<file path="src/rtl/spdif_pkg.sv">
// spdif_pkg: shared run classes, preamble types, FSM states and subframe slot indices
package spdif_pkg;
  typedef enum logic [1:0] {R1, R2, R3, ERR} run_class_t;
  typedef enum logic [1:0] {PRE_B, PRE_M, PRE_W} preamble_t;
  typedef enum logic [1:0] {HUNT, PRE, DATA} state_t;
  localparam int AUDIO_LSB = 4;
  localparam int V = 28;
  localparam int U = 29;
  localparam int C = 30;
  localparam int P = 31;
endpackage

</file>
<file path="src/rtl/spdif_run_classifier.sv">
// spdif_run_classifier: synchronizes the line, times runs between edges and classifies them
module spdif_run_classifier
  import spdif_pkg::*;
#(
  parameter int RUN1_MIN = 7,
  parameter int RUN2_MIN = 15,
  parameter int RUN3_MIN = 25,
  parameter int RUN3_MAX = 34
) (
  input  logic       clk_60mhz,
  input  logic       rst_n,
  input  logic       sdata_in,
  output logic       run_valid,
  output run_class_t run_class
);
  localparam int CW = $clog2(RUN3_MAX + 2);
  localparam logic [CW-1:0] T1 = CW'(RUN1_MIN);
  localparam logic [CW-1:0] T2 = CW'(RUN2_MIN);
  localparam logic [CW-1:0] T3 = CW'(RUN3_MIN);
  localparam logic [CW-1:0] TMAX = CW'(RUN3_MAX);
  localparam logic [CW-1:0] TSAT = CW'(RUN3_MAX + 1);
  localparam logic [CW-1:0] ONE = CW'(1);
  logic sync1, sync2, level, started, edge_det;
  logic [CW-1:0] cnt;
  run_class_t cls;
  assign edge_det = sync2 ^ level;
  assign cls = (cnt < T1 || cnt > TMAX) ? ERR : cnt >= T3 ? R3 : cnt >= T2 ? R2 : R1;
  // synchronize, detect edges and classify the run each edge closes; the first edge only arms timing
  always_ff @(posedge clk_60mhz or negedge rst_n) begin
    if (!rst_n) begin
      sync1 <= 1'b0;
      sync2 <= 1'b0;
      level <= 1'b0;
      started <= 1'b0;
      cnt <= '0;
      run_valid <= 1'b0;
      run_class <= R1;
    end else begin
      sync1 <= sdata_in;
      sync2 <= sync1;
      level <= sync2;
      run_valid <= edge_det && started;
      cnt <= edge_det ? ONE : cnt == TSAT ? cnt : cnt + ONE;
      if (edge_det) begin
        started <= 1'b1;
        run_class <= cls;
      end
    end
  end
endmodule

</file>
<file path="src/rtl/spdif_subframe_receiver.sv">
// spdif_subframe_receiver: biphase-mark S/PDIF subframe decoder; SPDIF_PARITY_CHECK_EN enables parity checking
module spdif_subframe_receiver
  import spdif_pkg::*;
#(
  parameter int RUN1_MIN = 7,
  parameter int RUN2_MIN = 15,
  parameter int RUN3_MIN = 25,
  parameter int RUN3_MAX = 34
) (
  input  logic        clk_60mhz,
  input  logic        rst_n,
  input  logic        sdata_in,
  output logic [23:0] sample,
  output logic        chan_b,
  output logic        block_start,
  output logic        vbit,
  output logic        ubit,
  output logic        cbit,
  output logic        parity_err,
  output logic        sample_valid,
  output logic        locked
);
  logic run_valid, half, data_bit, last, perr_next, is_b, is_m, is_w;
  run_class_t rc, p1, p2;
  state_t state;
  preamble_t ptype;
  logic [1:0] pidx;
  logic [4:0] slot;
  logic [26:0] sh;
  logic [27:0] nxt;

  spdif_run_classifier #(
    .RUN1_MIN(RUN1_MIN),
    .RUN2_MIN(RUN2_MIN),
    .RUN3_MIN(RUN3_MIN),
    .RUN3_MAX(RUN3_MAX)
  ) u_cls (
    .clk_60mhz(clk_60mhz),
    .rst_n(rst_n),
    .sdata_in(sdata_in),
    .run_valid(run_valid),
    .run_class(rc)
  );

  assign data_bit = state == DATA && (rc == R2 ? !half : rc == R1 && half);
  assign nxt = {rc == R1, sh};
  assign last = slot == 5'(P);
  assign is_b = p2 == R1 && p1 == R1 && rc == R3;
  assign is_m = p2 == R3 && p1 == R1 && rc == R1;
  assign is_w = p2 == R2 && p1 == R1 && rc == R2;

`ifdef SPDIF_PARITY_CHECK_EN
  assign perr_next = ^nxt;
  // parity result is captured alongside the other fields at each strobe
  always_ff @(posedge clk_60mhz or negedge rst_n) begin
    if (!rst_n) parity_err <= 1'b0;
    else if (run_valid && data_bit && last) parity_err <= perr_next;
  end
`else
  assign perr_next = 1'b0;
  assign parity_err = 1'b0;
`endif

  // preamble hunt/match and bit decode; any bad run drops back to HUNT and clears locked
  always_ff @(posedge clk_60mhz or negedge rst_n) begin
    if (!rst_n) begin
      state <= HUNT;
      pidx <= 2'd0;
      p1 <= R1;
      p2 <= R1;
      ptype <= PRE_B;
      half <= 1'b0;
      slot <= 5'd0;
      sh <= '0;
      sample <= '0;
      chan_b <= 1'b0;
      block_start <= 1'b0;
      vbit <= 1'b0;
      ubit <= 1'b0;
      cbit <= 1'b0;
      sample_valid <= 1'b0;
      locked <= 1'b0;
    end else begin
      sample_valid <= 1'b0;
      if (run_valid) begin
        case (state)
          HUNT: if (rc == R3) begin
            state <= PRE;
            pidx <= 2'd1;
          end
          PRE: begin
            pidx <= pidx + 2'd1;
            p1 <= rc;
            p2 <= p1;
            if (rc == ERR || (pidx == 2'd0 && rc != R3) || (pidx == 2'd3 && !(is_b || is_m || is_w))) begin
              state <= HUNT;
              locked <= 1'b0;
            end else if (pidx == 2'd3) begin
              state <= DATA;
              slot <= 5'(AUDIO_LSB);
              half <= 1'b0;
              ptype <= is_b ? PRE_B : is_m ? PRE_M : PRE_W;
            end
          end
          DATA: if (data_bit) begin
            sh <= nxt[27:1];
            half <= 1'b0;
            slot <= slot + 5'd1;
            if (last) begin
              state <= PRE;
              pidx <= 2'd0;
              sample_valid <= 1'b1;
              sample <= nxt[23:0];
              vbit <= nxt[V-AUDIO_LSB];
              ubit <= nxt[U-AUDIO_LSB];
              cbit <= nxt[C-AUDIO_LSB];
              chan_b <= ptype == PRE_W;
              block_start <= ptype == PRE_B;
              locked <= !perr_next;
            end
          end else if (rc == R1) begin
            half <= 1'b1;
          end else begin
            state <= HUNT;
            locked <= 1'b0;
          end
          default: state <= HUNT;
        endcase
      end
    end
  end
endmodule

</file>
<file path="config.mk">
export PLATFORM = asap7
export DESIGN_NAME = spdif_subframe_receiver
export DESIGN_NICKNAME = d
export VERILOG_FILES = /design/src/rtl/spdif_pkg.sv /design/src/rtl/spdif_run_classifier.sv /design/src/rtl/spdif_subframe_receiver.sv
export SDC_FILE = /design/constraint.sdc
export NUM_CORES = 1
export LEC_CHECK = 0
export ABC_AREA = 0
export BUFFER_PORTS_ARGS = -buffer_cell BUFx4_ASAP7_75t_R
export CAP_MARGIN = 20
export CORE_ASPECT_RATIO = 1.4
export CORE_UTILIZATION = 54
export CORNER = WC
export DETAILED_ROUTE_END_ITERATION = 7
export GPL_ROUTABILITY_DRIVEN = 0
export GPL_TIMING_DRIVEN = 0
export PLACE_DENSITY = 0.77
export SLEW_MARGIN = 10
export SYNTH_ARGS = -nofsm -noshare
export SYNTH_HDL_FRONTEND = slang
export SYNTH_SLANG_ARGS = --single-unit
</file>
<file path="constraint.sdc">
# times in ps, capacitances in fF
create_clock -name clk_60mhz -period 435 [get_ports clk_60mhz]
set_input_delay 87 -clock clk_60mhz [delete_from_list [all_inputs] [get_ports clk_60mhz]]
set_output_delay 87 -clock clk_60mhz [all_outputs]
set_load 2 [all_outputs]
</file>
==> flow_metrics.tcl, run 1 <==
set metrics [dict create \
    grt_pass1_wl_um 1750 \
    synth_cells 401 \
    path_clk_slew_ps 40 \
    first_pass_iters 4 \
    cp-start-kind "flop" \
    routed_via_density 6.22 \
    p_leak_nw 932 \
    postRouteAntennaNets 0 \
    core-area_um2 112 \
    cpMaxStageDelayCell "DFFASRHQNx1" \
    grtUsageTotal 0.0825 \
    clkSinkCount 87 \
    syn_to_final_growth_pct 22.8 \
    synth_cell_types 42 \
    setup_viol 0 \
    path_max_fanout 10 \
    synth_top_area_frac 0.531 \
    die_x_um 11.1 \
    wl_m2_um 355 \
    p_total_mw 0.451 \
    cts_buffer_depth 2 \
    port_buffers 33 \
    yosysMostFrequentCell "DFFASRHQNx1" \
    ys_ff_latch 87 \
    route.detailed.drc 0 \
    drive_gt1_frac 0.291 \
    vias 4037 \
    dp_hpwl_um 772 \
    nFillCells 561 \
    placed_area_um2 72.8 \
    die_h_um 14.7 \
    cts_buffers 9 \
    fin_crit_sh 0.976 \
    syn_avg_cell_area_um2 0.155 \
    tightest_slew_ps 102 \
    htreeDepth 3 \
    seq_area_frac_synth 0.531 \
    diodes 0 \
    wl_m3_um 569 \
    reg2reg_slack_ps 10 \
    design_area_um2 76.3 \
    powerDensity_nw_per_um2 5910 \
    relSlewSlack 0.681 \
    wire_per_inst_um 1.61 \
    ys.flop_type "DFFASRHQNx1" \
    tns_ps 0 \
    drtIter0Drc 123 \
    max_freq_mhz 2350 \
    grt_overflow 0 \
    rows 46 \
    grt_pass1_vias 3831 \
    required_ps 500 \
    endpoint_kind "flop" \
    netlist_top_cells_count "DFFASRHQNx1 (87), INVx1 (52), AND3x1 (43)" \
    period_needed_ps 425 \
    r2r_end "sample[4]" \
    io_pins 35 \
    r2r_cells 9 \
    cap_violations 0 \
    seqCellArea_um2 33.0 \
    synth_area_um2 62.2 \
    layout.nets 555 \
    hold_viol_final 0 \
    start_util 0.555 \
    hold_class "input port to async pin" \
    grt_max_degree 28 \
    multi_input_area_um2 24.3 \
    drv_slew 0 \
    dieArea_um2 163 \
    worstPathArrival_ps 490 \
    synth_area_leaders "DFFASRHQNx1 (53%), OA21x2 (6.4%), AND3x1 (6.1%), AOI21x1 (6.0%), NAND2x1 (5.8%)" \
    finClkSkew_ps 6.00 \
    worst_ir_drop_vdd_mv 2.20 \
    root_buffer "BUFx4" \
    tritoncts "done" \
    synth_top_cell_by_area "DFFASRHQNx1" \
    wl_um 1040 \
    critPathKind "flop to flop" \
    ys_warn_count 1 \
    insertion_delay_ps 93 \
    crit_path_max_incr_delay_ps 97 \
    crit_chain "BUFx6f > XOR2x1 > NAND2x1 > OR4x1 > INVx2 > BUFx12f > BUFx12f > NAND2x1 > OA21x2" \
    m4WireLength_um 79 \
    run_status "completed" \
    synthArstFlopShare 1.00 \
    r2r-start "u_cls.run_class[0]" \
]
## area by class of cell
type	count	area share
Buffer	22	0.0333
Clock buffer	13	0.0206
Clock inverter	3	0.00363
Inverter	54	0.0315
Multi-Input combinational cell	236	0.318
Sequential cell	87	0.432
Tap cell	92	0.0352
Tie cell	88	0.0504
Timing Repair Buffer	54	0.0751
## routing by layer
| layer | vias to the layer above | track usage | share of wire |
|---|---|---|---|
| M7 | - | 0 | 0 |
| M1 | 1541 | - | - |
| M5 | 0 | 0.0336 | 0.037 |
| M6 | 0 | 0 | 0 |
| M2 | 2253 | 0.163 | 0.34 |
| M4 | 38 | 0.0218 | 0.076 |
| M3 | 205 | 0.183 | 0.55 |
## flip-flops by register name, indices dropped and copies added (netlist names), 2 cells and up
register         count
slot                 5
p1                   2
p2                   2
state                2
sample              24
ptype                2
sh                  27
pidx                 2
u_cls.cnt            6
u_cls.run_class      2
## per-stage QoR
step / hold slack, ps / std cells / utilization / worst slack (ps)
floorplan: 58.8 / 487 / - / 12.0
global placement: 68.1 / 612 / 0.643 / -21.2
detailed placement: 69.3 / 615 / 0.650 / -23.4
CTS: 21.9 / 642 / 0.675 / 0.258
global route: 16.6 / 649 / 0.681 / -1.47
finish: 19.9 / 649 / 0.681 / 10.3
## power breakdown
part | total, mW | internal, mW | switching [mW]
sequential | 0.195 | 0.164 | 0.0300
clock | 0.117 | 0.0550 | 0.0615
combinational | 0.140 | 0.0671 | 0.0720
## worst max-delay path by stage
| stage | startpoint | to | cells past startpoint |
|---|---|---|---|
| after floorplan | slot[0] | sample[0] | 6 |
| after global placement | slot[0] | sample[1] | 6 |
| after detailed placement | slot[0] | sample[0] | 6 |
| after CTS | u_cls.run_class[0] | cbit | 9 |
| after global routing | u_cls.run_class[0] | cbit | 9 |
| final | u_cls.run_class[0] | sample[4] | 9 |
## kinds of logic after synthesis
logic type | Yosys count | share of synthesized area
compound gates | 99 | 0.183
buf+inv | 76 | 0.0788
flops | 87 | 0.531
xor+xnor | 6 | 0.0157
other cells | 2 | 0.00141
simple gates | 131 | 0.190
## critical path, delay by kind of cell (launching register included)
kind            cells  cell delay, ps
buf+inv             4             126
flops               1              97
simple gates        3              89
xor+xnor            1              43
compound gates      1              36
## timing repair
action | 4_1_cts | 5_1_grt
setup endpoints to repair | 48 | 36
resized for setup | 2 | 2
pin swaps | 2 | 2
endpoints found under the hold margin | 7 | 0
hold buffers | 2 | 0
setup buffers | 9 | 7
## layout by cell type (no fill, tap or decap), types with 5 or more instances in the layout
| cell | count |
|---|---|
| DFFASRHQNx1 | 87 |
| TIEHIx1 | 87 |
| INVx1 | 52 |
| AND3x1 | 42 |
| BUFx4 | 42 |
| NAND2x1 | 40 |
| OA21x2 | 39 |
| AOI21x1 | 32 |
| BUFx2 | 21 |
| OR3x1 | 11 |
| AND2x2 | 11 |
| BUFx3 | 10 |
| NOR2x1 | 8 |
| AO21x1 | 8 |
| OR4x1 | 6 |
| BUFx12f | 5 |
(Power assumes the default switching activity.)
==> run 2, diff against run 1 <==
CORE_UTILIZATION = 30   (was 54)
PLACE_DENSITY = 0.5   (was 0.77)
SLEW_MARGIN = 40   (was 10)
==> run 2 against run 1 <==
  * Worst setup slack worse by 5.6 ps
  * Non-clock buffer count grew 3
  * Highest routed layer unchanged
  * Via count fell by 0.79%
  * Final cell count up 5.4%
==> flow_metrics.tcl, run 2 (synthesis gave the netlist of run 1 again) <==
set metrics [dict create \
    run_status "completed" \
    setup_viol 0 \
    fin_hold_ws_ps 8.90 \
    layout.nets 558 \
    p_leak_nw 952 \
    port_buffers 33 \
    vias 4005 \
    required_ps 502 \
    postRouteAntennaNets 0 \
    mostFrequentLayoutCells "DFFASRHQNx1 (87), TIEHIx1 (87), INVx1 (52), AND3x1 (42), BUFx4 (41)" \
    cp-start-kind "flop" \
    switchingPower_mw 0.167 \
    dieArea_um2 270 \
    relSlewSlack 0.694 \
    root_buffer "BUFx4" \
    die_h_um 19.0 \
    r2r_cells 9 \
    wire_per_inst_um 1.66 \
    tns_ps 0 \
    top_register "sh" \
    hold_class "input port to async pin" \
    grt_pass1_wl_um 1850 \
    fin_crit_sh 0.989 \
    reg_top3 "sh: 27 flops, sample: 24 flops, u_cls.cnt: 6 flops" \
    rsz0062_at_grt "true" \
    insertion_delay_ps 98 \
    critPathKind "flop to flop" \
    swShare 0.367 \
    io_pins 35 \
    tritoncts "done" \
    routed_via_density 5.86 \
    design_area_um2 78.0 \
    core-area_um2 202 \
    worst_ir_drop_vdd_mv 1.66 \
    clkSinkCount 87 \
    drv_slew 0 \
    endpoint_kind "flop" \
    path_max_fanout 8 \
    cts_buffers 9 \
    tightest_slew_ps 98.0 \
    power_frac_seq 0.430 \
    start_util 0.307 \
    max_freq_mhz 2320 \
    drive_gt1_frac 0.309 \
    grt_pass1_vias 3786 \
    first_pass_iters 3 \
    placed_area_um2 73.0 \
    route.detailed.drc 0 \
    die_x_um 14.2 \
    rows 62 \
    htreeDepth 3 \
    internal_power_mw 0.288 \
    power_frac_comb 0.305 \
    nFillCells 1037 \
    largest_reg_flops 27 \
    drtIter0Drc 44 \
    final_util 0.385 \
    dp_hpwl_um 793 \
    path_clk_slew_ps 44 \
    grt_max_degree 88 \
    grtUsageTotal 0.0541 \
    diodes 0 \
    powerDensity_nw_per_um2 5850 \
    cap_violations 0 \
    period_needed_ps 430 \
    hold_viol_final 0 \
    grt_overflow 0 \
    wl_um 1140 \
    cts_buffer_depth 2 \
    finClkSkew_ps 8.17 \
    p_clk_frac 0.264 \
    worstPathArrival_ps 497 \
    syn_to_final_growth_pct 25.4 \
]
## run 2: changes by cell type in the layout (fill, tap and decap cells not counted), sizes merged
cell	delta
BUF	+3
## run 2: final timing paths
check                                    from           to  slack (ps)
max                        u_cls.run_class[0]         cbit           5
min                                     rst_n   sample[15]           9
max reg2reg                u_cls.run_class[0]         cbit           5
min reg2reg                       u_cls.sync1  u_cls.sync2          68
max in group asynchronous               rst_n  u_cls.sync2         335
min in group clk_60mhz               sdata_in  u_cls.sync1          25
## run 2: per-layer routing
metal	up-vias	track usage	routed length, um
M4	29	0.0151	54
M6	0	0	0
M1	1547	-	-
M2	2279	0.108	407
M3	150	0.121	645
M5	0	0.0186	28
M7	-	0	0
## run 2: power groups by stage
stage / logic (mW) / registers, mW / clock network (mW)
finish: 0.139 / 0.196 / 0.121
global route: 0.147 / 0.199 / 0.129
CTS: 0.134 / 0.195 / 0.124
detailed placement: 0.127 / 0.201 / 0
global placement: 0.127 / 0.200 / 0
floorplan: 0.111 / 0.196 / 0
## run 2: area by class of cell
type	count	area (um^2)	area share
inverter	54	2.41	0.0309
clock buffer	13	1.60	0.0206
buffer	21	2.45	0.0314
tie	88	3.85	0.0494
tap	124	3.62	0.0464
clock inverter	3	0.262	0.00337
multi-input combinational	236	24.7	0.317
sequential	87	33.0	0.423
timing repair buffer	58	6.07	0.0778
## run 2: through the flow
stage          worst slack (ps)  power [mW]  instances
5_1_grt                   -5.89       0.475        684
3_3_place_gp              -30.0       0.327        644
2_1_floorplan              12.0       0.307        487
4_1_cts                  0.0846       0.453        672
3_5_place_dp              -31.4       0.328        644
6_report                   4.75       0.456        684
## run 2: worst max-delay path, stage by stage, from the launching register on
cell	delay [ps]
DFFASRHQNx1	100
BUFx6f	39
XOR2x1	45
NAND2x1	30
OR4x1	40
INVx2	24
BUFx12f	35
BUFx12f	31
NAND2x2	16
OA21x2	36
## run 2: what timing repair did
item,in CTS,in global routing
endpoints found under the hold margin,1,19
hold buffers,1,1
resized for setup,2,16
endpoints found under the setup margin,47,38
cloned,0,1
setup buffers,11,9
pin swaps,2,2
